$ cat config.mk
export PLATFORM = ihp-sg13g2
export DESIGN_NAME = priority_decoder_3to8
export DESIGN_NICKNAME = d
export VERILOG_FILES = /design/src/rtl/priority_decoder_3to8.sv
export SDC_FILE = /design/constraint.sdc
export NUM_CORES = 1
export LEC_CHECK = 0
export ABC_AREA = 1
export BUFFER_PORTS_ARGS = -buffer_cell sg13g2_buf_2
export CAP_MARGIN = 15
export CORE_AREA = 20 20 83 86
export CTS_BUF_LIST = sg13g2_buf_8 sg13g2_buf_16
export CTS_CLUSTER_SIZE = 5
export DETAILED_ROUTE_END_ITERATION = 12
export DIE_AREA = 0 0 103 106
export SYNTH_ARGS = -nofsm -noshare
export SYNTH_HDL_FRONTEND = slang
export SYNTH_SLANG_ARGS = --single-unit
$ cat constraint.sdc
create_clock -name clk -period 1.2 [get_ports clk]
set_clock_uncertainty 0.1 [all_clocks]
set_input_delay 0.12 -clock clk [delete_from_list [all_inputs] [get_ports clk]]
set_output_delay 0.12 -clock clk [all_outputs]
set_load 0.03 [all_outputs]
$ cat src/rtl/priority_decoder_3to8.sv
// Registered 3-to-8 one-hot decoder that holds each accepted code for HOLD_CYCLES cycles.
// Optional acceptance counter (dec_count) is compiled in when DEC_COUNT_EN is defined.
module priority_decoder_3to8 #(
    parameter int unsigned HOLD_CYCLES = 4
) (
    input  logic       clk,
    input  logic       rst_n,
    input  logic       in_valid,
    input  logic [2:0] input_data,
    output logic       in_ready,
    output logic [7:0] out,
    output logic       out_valid
`ifdef DEC_COUNT_EN
    ,
    output logic [7:0] dec_count
`endif
);

    typedef enum logic [0:0] {StIdle, StHold} state_e;

    localparam logic [3:0] CntLoad = 4'(HOLD_CYCLES - 1);

    state_e     r_state;
    state_e     w_state_d;
    logic [3:0] r_cnt;
    logic [3:0] w_cnt_d;
    logic [7:0] r_out;
    logic [7:0] w_out_d;
    logic       w_accept;

    generate
        if (HOLD_CYCLES == 0 || HOLD_CYCLES > 15) begin : g_bad_hold_cycles
            $error("HOLD_CYCLES must be in 1..15");
        end
    endgenerate

    // Ready is gated by reset so nothing is accepted on a reset edge.
    always_comb begin
        in_ready = rst_n && ((r_state == StIdle) || (r_cnt == 4'd0));
        w_accept = in_valid && in_ready;
    end

    always_comb begin
        w_state_d = r_state;
        w_cnt_d   = r_cnt;
        w_out_d   = r_out;
        if (w_accept) begin
            w_state_d = StHold;
            w_cnt_d   = CntLoad;
            w_out_d   = 8'b1 << input_data;
        end else if (r_state == StHold) begin
            if (r_cnt != 4'd0) begin
                w_cnt_d = r_cnt - 4'd1;
            end else begin
                w_state_d = StIdle;
                w_out_d   = 8'd0;
            end
        end
    end

    always_ff @(posedge clk) begin
        if (!rst_n) begin
            r_state <= StIdle;
            r_cnt   <= 4'd0;
            r_out   <= 8'd0;
        end else begin
            r_state <= w_state_d;
            r_cnt   <= w_cnt_d;
            r_out   <= w_out_d;
        end
    end

    always_comb begin
        out       = r_out;
        out_valid = (r_state == StHold);
    end

`ifdef DEC_COUNT_EN
    logic [7:0] r_dec_count;

    always_ff @(posedge clk) begin
        if (!rst_n) begin
            r_dec_count <= 8'd0;
        end else if (w_accept && (r_dec_count != 8'hFF)) begin
            r_dec_count <= r_dec_count + 8'd1;
        end
    end

    always_comb dec_count = r_dec_count;
`endif

endmodule

Yosys cells after proc, flatten, opt, wreduce, memory -nomap -nowiden
Index checks and enable logic that the tools add are counted.
{ "totals": {"ff_bits": 13, "latch_bits": 0, "mem_bits_rw": 0, "mem_bits_ro": 0, "input_bits": 6, "out_inout_bits": 10, "elab_cells": 29, "memories": 0} }
{ "classes": {"addsub": 1, "mul": 0, "div": 0, "n_lt_le_gt_ge": 0, "n_eq_ne": 1, "shift": 1, "mux": 9, "bitwise_logic": 2, "n_reduce_logical": 11} }
{ "ops": {"columns": ["op", "n"], "rows": [
  ["8-bit two-way mux", 3],
  ["1-bit by 3-bit << shifter with 8-bit output, first input constant", 1],
  ["2-bit two-way mux", 3],
  ["2-bit AND reduction", 3],
  ["4-bit zero test", 1],
  ["2-bit nonzero test", 2],
  ["4-bit nonzero test", 1],
  ["4-bit by 1-bit subtractor with 4-bit output, second input constant", 1],
  ["1-bit two-way mux", 3],
  ["1-bit logical AND", 2],
  ["2-bit inequality test, second input constant", 1],
  ["1-bit inverter", 2],
  ["2-bit OR reduction", 1],
  ["1-bit logical OR", 1]
]} }

Longest topological paths before layout
Gate-level depths: netlist of the first run.
{ "depth": {"ltp_word": 6, "ltp_mapped": 9, "ltp_nobuf": 8} }

Worst setup path before layout of the first run
No wires, ideal clock.
{ "synth_timing": {"path_kind": "register to register", "start": "register r_cnt[0]", "end": "register r_out[0], in the netlist out[0]", "setup_time_ns": 0.126, "arrival_time_ns": 0.819, "required_time_ns": 0.974, "path_slack_ns": 0.155, "stages_incl_launch_ff": 6, "n_path_buf": 0, "period_less_slack_ns": 1.045, "cell_sequence": "dfrbpq_1 > nor2_2 > nand3_1 > a21oi_2 > nand4_1 > a21oi_1"} }
{ "synth_via": {"elab_chain_cells": 6, "elab_cells_between_ends": 9, "cone_classes": "eq/ne (1); mux (1); reduce/logical (7)"} }
{ "synth_lines": {"columns": ["item", "line", "source"], "rows": [
  ["start: declaration", "25", "logic [3:0] r_cnt;"],
  ["start signal: assignment", "68", "r_cnt <= w_cnt_d;"],
  ["4-bit zero test *", "39", "in_ready = rst_n && ((r_state == StIdle) || (r_cnt == 4'd0));"],
  ["1-bit logical OR *", "39", null],
  ["1-bit logical AND *", "39", null],
  ["net in_ready", "10", "output logic in_ready,"],
  ["1-bit logical AND *", "40", "w_accept = in_valid && in_ready;"],
  ["2-bit inequality test (no source line) / 2-bit nonzero test (equally long branches)", null, null],
  ["2-bit AND reduction (no source line)", null, null],
  ["end signal: assignment", "69", "r_out <= w_out_d;"],
  ["end: declaration", "27", "logic [7:0] r_out;"]
]} }
Mark *: on every way through the listed nets, which the timed path passes. The rest lies on a longest branch.
A chain may end at the register's enable or synchronous reset.

Worst setup path in the final report of the first run
{ "layout_timing": {"start": "register r_cnt[0]", "end": "output in_ready"} }
{ "layout_via": {"elab_chain_cells": 3} }
{ "layout_lines": {"columns": ["item", "line"], "rows": [
  ["4-bit zero test", "39"],
  ["1-bit logical OR", "39"],
  ["1-bit logical AND", "39"],
  ["end: declaration", "10"]
]} }
Every way passes these cells.

==> metrics.md, run 1 <==
| Metric | Value |
|---|---|
| Run status | complete, no violations |
| Hold crit path type | input pin to register |
| Reg-to-Reg Start | r_cnt[0]$_SDFFE_PN0P_ |
| Final layout net count | 116 |
| RSZ-0062 raised after global routing | false |
| Row count | 16 |
| Final GP Congestion | 0.508 |
| Power Internal | 0.826 mW |
| Total track usage | 3.10% |
| Post-DP HPWL | 1.84 mm |
| CP Launch Type | register |
| Leading area contributor after synthesis | dfrbpq_1 |
| TritonCTS clock tree | done |
| Hold_buf cts | 0 |
| Core Area | 3770 um^2 |
| DRT iter0 DRCs | 34 |
| Ranking of synthesized cells by area | dfrbpq_1, a21oi_1, nand3_1 |
| Total CTS buffers | 3 |
| Vias in the first global route | 616 |
| Area share of the largest cell type after synthesis | 53.5% |
| Worst R2R Path Depth | 6 |
| Die height | 106 um |
| Antenna violations before repair | 0 |
| Tapcell Cnt | 0 |
| Final Cycle Share | 93.9% |
| FMAX | 888 MHz |
| Post-DR wirelength/cell | 21.0 um |
| Synth Flop Type | dfrbpq_1 |
| Setup ws final | 0.0738 ns |
| Clk pwr share | 29.4% |
| Final Max Slew Viols | 0 |
| Via-per-instance ratio | 5.45 |
| Yosys warns | 1 |
| Unique masters post-synth | 22 |
| Num Clock Sinks | 13 |
| Crit path from | r_cnt[0]$_SDFFE_PN0P_ |
| CP Capture Type | output port |
| Critical Path RT | 0.98 ns |
| Worst-Skew Late Latency | 0.13 ns |
| Pins over their fanout limit | 0 |
| Sequential Power Share | 61.4% |
| CTS Buffer Depth | 2 |
| Share of layout cells above drive strength 1 | 25.7% |
| # IOs | 16 |
| Max VDD drop | 3410 uV |
| Power Dens Cells | 643 nW/um^2 |
| # Max-Cap Violations | 0 |
| Initial Utilization | 31.5% |
| Root buffer cell | buf_8 |
| Post-route ant nets | 0 |
| # DRC | 0 |
| Crit Reg-Reg Endpoint | out[0]$_SDFFE_PN0P_ |
| Hold Violations, Final | 0 |
| Worst setup path end | in_ready |
| Gr ovfl total | 0 |
| Worst-Margin Slew | 0.179 ns |
| First-pass GRT wire length | 3.65 mm |
| Pre-Repair DR Iteration Count | 4 |
| Combinational share of power | 9.2% |
| Post-Syn Area | 1190 um^2 |
| Die Width | 103 um |
| Max H-tree Level | 1 |
| Synthesis-to-layout area growth | 29.6% |
| Syn Inst Count | 73 |
| Worst slack, placed | 0.0666 ns |
| Port buffer count | 15 |
| Reg2reg setup slack | 0.08 ns |
| Final setup TNS | 0 ns |
| Critical Path AT | 0.91 ns |
| Routed WL | 2.29 mm |
| Leak Pwr | 145 nW |
| Sw Pwr | 0.165 mW |
| Register bit total from synthesis | 13 |
| Synth Area per Inst | 16.3 um^2 |
| Setup violations, final | 0 |
| Ant diodes | 0 |
| Crit Path Class | register to output port |
| Crit path max fanout | 8 |
| Slew margin rel. | 92.9% |
| Worst-path clk slew | 0.03 ns |
| Min Tclk post-route | 1.13 ns |
| Post-synthesis sequential area ratio | 53.5% |
| Via count | 594 |
| Sw frac | 16.6% |
| Die area | 10900 um^2 |
| Pin count of the biggest net entering global routing | 9 |
sequential cells by signal, summed over array words and instances, names as in the netlist:
register,flops
out_valid,1
out,8
r_cnt,4
critical path, stage by stage, from the launching register on:
cell and delay, ns:
dfrbpq_1 0.20, nor2_2 0.07, nand3_1 0.17, a21oi_2 0.13, buf_8 0.10, buf_2 0.11
per-stage QoR:
stage / total power, mW / util [%] / instances / instance area, um^2 / hold slack, ns
floorplan: 0.669 / - / 85 / 1280 / 0.139
global placement: 0.692 / 37.6 / 102 / 1420 / 0.184
detailed placement: 0.695 / 37.6 / 102 / 1420 / 0.193
CTS: 0.991 / 39.6 / 106 / 1500 / 0.106
global route: 1.03 / 40.9 / 109 / 1540 / 0.103
finish: 0.991 / 40.9 / 109 / 1540 / 0.109
cell usage in the layout (no fill, tap or decap):
cell and instances:
nor2b_1 3, buf_8 4, nand2b_2 1, buf_1 5, nand3b_1 1, tiehi 13, inv_1 8, nand2b_1 1
buf_4 1, nor2_1 2, o21ai_1 1, nand2_1 3, and3_1 1, or2_2 1, a21oi_1 12, inv_4 1
dfrbpq_1 13, nand2_2 1, a21oi_2 1, nand4_1 8, nand3_1 10, nor2_2 2, buf_2 16
logic make-up (layout without fill, tap and decap cells):
logic type | Yosys count | after routing | share of synthesized area (%)
AOI/OAI and AO/OA | 14 | 14 | 11.1
DFF | 13 | 13 | 53.5
and+or+nand+nor | 34 | 34 | 28.0
other | 1 | 13 | 0.610
buffers and inverters | 11 | 35 | 6.71
synth_stat cells, types with 2 or more instances:
cell type  number
nand4_1         8
nor2b_1         3
nand3_1        10
nor2_1          2
nand2_1         3
dfrbpq_1       13
inv_1           7
nor2_2          2
a21oi_1        12
power groups by stage:
stage                     Combinational (mW)  Sequential, mW  Clock, mW
after floorplan                       0.0505           0.618          0
after global placement                0.0788           0.613          0
after detailed placement              0.0805           0.614          0
after CTS                             0.0808           0.609      0.302
after global routing                  0.0998           0.609      0.317
final                                 0.0910           0.609      0.292
metal layers:
layer	vias up	GRT usage, %	routed length [um]
Metal1	321	-	-
Metal4	0	0.0920	38
Metal3	8	5.17	1120
Metal2	265	7.49	1130
Metal5	-	0	0
how the worst min path moves through the flow:
stage	cells after the start	endpoint	slack, ns	start
after global placement	2	r_cnt[3]$_SDFFE_PP0P_	0.18	r_cnt[3]$_SDFFE_PP0P_
after floorplan	2	out[4]$_SDFFE_PN0P_	0.14	input_data[2]
final	3	out[4]$_SDFFE_PN0P_	0.11	input_data[2]
after detailed placement	2	r_cnt[3]$_SDFFE_PP0P_	0.19	r_cnt[3]$_SDFFE_PP0P_
after global routing	3	out[4]$_SDFFE_PN0P_	0.10	input_data[2]
after CTS	3	out[4]$_SDFFE_PN0P_	0.11	input_data[2]
what timing repair did:
item,in CTS,in global routing
resized for setup,0,6
setup buffers,0,3
endpoints found under the setup margin,0,12
final cells by class:
class / instances / area, um^2
Tie cell: 13 / 94.3
Multi-Input combinational cell: 48 / 466
Inverter: 8 / 49.0
Clock buffer: 3 / 70.8
Fill cell: 241 / 2230
Clock inverter: 1 / 5.44
Sequential cell: 13 / 637
Timing Repair Buffer: 23 / 220
(Power assumes the default switching activity.)
==> run 2, diff against run 1 <==
- BUFFER_PORTS_ARGS: -buffer_cell sg13g2_buf_2 -> -buffer_cell sg13g2_buf_1
==> metrics.md, run 2 (synthesis gave the netlist of run 1 again) <==
| Metric | Value |
|---|---|
| Routed WL | 2.16 mm (was 2.29 mm) |
| Via count | 559 (was 594) |
| Root buffer cell | buf_8 (unchanged) |
| Gr ovfl total | 0 (unchanged) |
| Vias in the first global route | 601 (was 616) |
| Port buffer count | 15 (unchanged) |
| Setup violations, final | 0 (unchanged) |
| Slew margin rel. | 93.4% (was 92.9%) |
| Ant diodes | 0 (unchanged) |
| Via-per-instance ratio | 5.18 (was 5.45) |
| Final layout net count | 115 (was 116) |
| Min Tclk post-route | 1.13 ns (about the same) |
| Pin count of the biggest net entering global routing | 9 (unchanged) |
| DRT iter0 DRCs | 39 (was 34) |
| TritonCTS clock tree | done (unchanged) |
| DP Cell Count | 102 (unchanged) |
| Initial Utilization | 31.5% (unchanged) |
| Fin area | 1500 um^2 (was 1540 um^2) |
| Crit path max fanout | 7 (was 8) |
| Power Dens Cells | 655 nW/um^2 (was 643 nW/um^2) |
| Leak Pwr | 146 nW (was 145 nW) |
| Critical Path RT | 0.98 ns (about the same) |
| Hold_buf cts | 0 (unchanged) |
| Final Max Slew Viols | 0 (unchanged) |
| FMAX | 887 MHz (was 888 MHz) |
| Most common cell after layout, fill and taps aside | buf_1 (was buf_2) |
| Final setup TNS | 0 ns (unchanged) |
| Cell Count, Final, Fillers Out | 108 (was 109) |
| Total CTS buffers | 3 (unchanged) |
| Metal2 Routed Length | 1.09 mm (was 1.13 mm) |
| Worst-Skew Late Latency | 0.13 ns (about the same) |
| # Max-Cap Violations | 0 (unchanged) |
| Most frequent cells in the layout | buf_1, tiehi, a21oi_1, dfrbpq_1, nand3_1 (was buf_2, dfrbpq_1, tiehi, a21oi_1, nand3_1) |
| Num Clock Sinks | 13 (unchanged) |
| Post-DR wirelength/cell | 20.0 um (was 21.0 um) |
| Max VDD drop | 3270 uV (was 3410 uV) |
| Hold WS | 0.135 ns (was 0.109 ns) |
| Worst-Margin Slew | 0.165 ns (was 0.179 ns) |
| Tapcell Cnt | 0 (unchanged) |
| Core Area | 3770 um^2 (unchanged) |
| Hold crit path type | input pin to register (unchanged) |
| Synthesis-to-layout area growth | 26.4% (was 29.6%) |
| Pins over their fanout limit | 0 (unchanged) |
| Max reg flops | 8 (unchanged) |
| Post-route ant nets | 0 (unchanged) |
| Post-DP HPWL | 1.74 mm (was 1.84 mm) |
| Share of layout cells above drive strength 1 | 13.0% (was 25.7%) |
| # IOs | 16 (unchanged) |
| Antenna violations before repair | 0 (unchanged) |
| Critical Path AT | 0.91 ns (about the same) |
| Die area | 10900 um^2 (unchanged) |
| Hold Violations, Final | 0 (unchanged) |
| Final Cycle Share | 93.9% (about the same) |
| # DRC | 0 (unchanged) |
| Die height | 106 um (unchanged) |
| Worst-path clk slew | 0.03 ns (about the same) |
| First-pass GRT wire length | 3.60 mm (was 3.65 mm) |
| CTS Buffer Depth | 2 (unchanged) |
| Max H-tree Level | 1 (unchanged) |
| Metal4 routed WL | 12 um (was 38 um) |
| Die Width | 103 um (unchanged) |
| CP max stage delay | 0.19 ns (was 0.20 ns) |
| Placed cell areas | 1410 um^2 (was 1420 um^2) |
| Run status | complete, no violations (unchanged) |
| Worst path slowest cell | dfrbpq_2 (was dfrbpq_1) |
| CP Capture Type | output port (unchanged) |
| Crit-path cells | nor2_2 -> nand3_1 -> a21oi_2 -> buf_8 -> buf_2 (unchanged) |
| Final GP Congestion | 0.498 (was 0.508) |
| Crit Path Class | register to output port (unchanged) |
| CP Launch Type | register (unchanged) |
| Total track usage | 3.13% (was 3.10%) |
| WL Metal3 | 1.05 mm (was 1.12 mm) |
| Row count | 16 (unchanged) |
| Pre-Repair DR Iteration Count | 4 (unchanged) |
-- run 2: changes by cell type in the layout (fill, tap and decap cells not counted), sizes merged --
cell,change
buf,-1
-- run 2: critical path: cells and delay by family (launching register included) --
kind	cells	cell delay, ns
buf+inv	2	0.21
compound gates	1	0.14
flops	1	0.19
simple gates	2	0.23
-- run 2: routing by layer --
layer	track usage (%)	part of all wire [%]
Metal5	0	0
Metal3	5.17	49
Metal2	7.72	51
Metal4	0	0.56
-- run 2: layout make-up --
class                   instances  area, um^2
clock buffers                   3        70.8
clock inverters                 1        5.44
fillers                       246        2270
inverters                       8        49.0
multi-input cells              48         466
flip-flops and latches         13         639
tie cells                      13        94.3
repair buffers                 22         180
-- run 2: power by group --
group	switching [mW]	internal [mW]
Sequential	0.00659	0.603
Clock	0.104	0.187
Combinational	0.0516	0.0329
Total	0.162	0.823
-- run 2: final timing paths --
path	slack, ns	end	cells past startpoint	startpoint
max	0.07	in_ready	5	r_cnt[0]$_SDFFE_PN0P_
max reg2reg	0.11	out[3]$_SDFFE_PN0P_	6	r_cnt[0]$_SDFFE_PN0P_
min reg2reg	0.19	r_cnt[3]$_SDFFE_PP0P_	2	r_cnt[3]$_SDFFE_PP0P_
min	0.14	out[5]$_SDFFE_PN0P_	3	input_data[2]
-- run 2: timing repair --
item	in CTS	in global routing
resized for setup	0	3
endpoints found under the hold margin	0	0
endpoints found under the setup margin	0	9
setup buffers	0	2
-- run 2: metrics by stage --
stage	setup WS, ns	total power, mW	utilization (%)
global placement	0.148	0.692	37.3
CTS	0.00217	0.992	39.3
finish	0.0730	0.985	39.9
detailed placement	0.0922	0.694	37.3
floorplan	0.155	0.669	-
global route	-0.00757	1.02	39.9
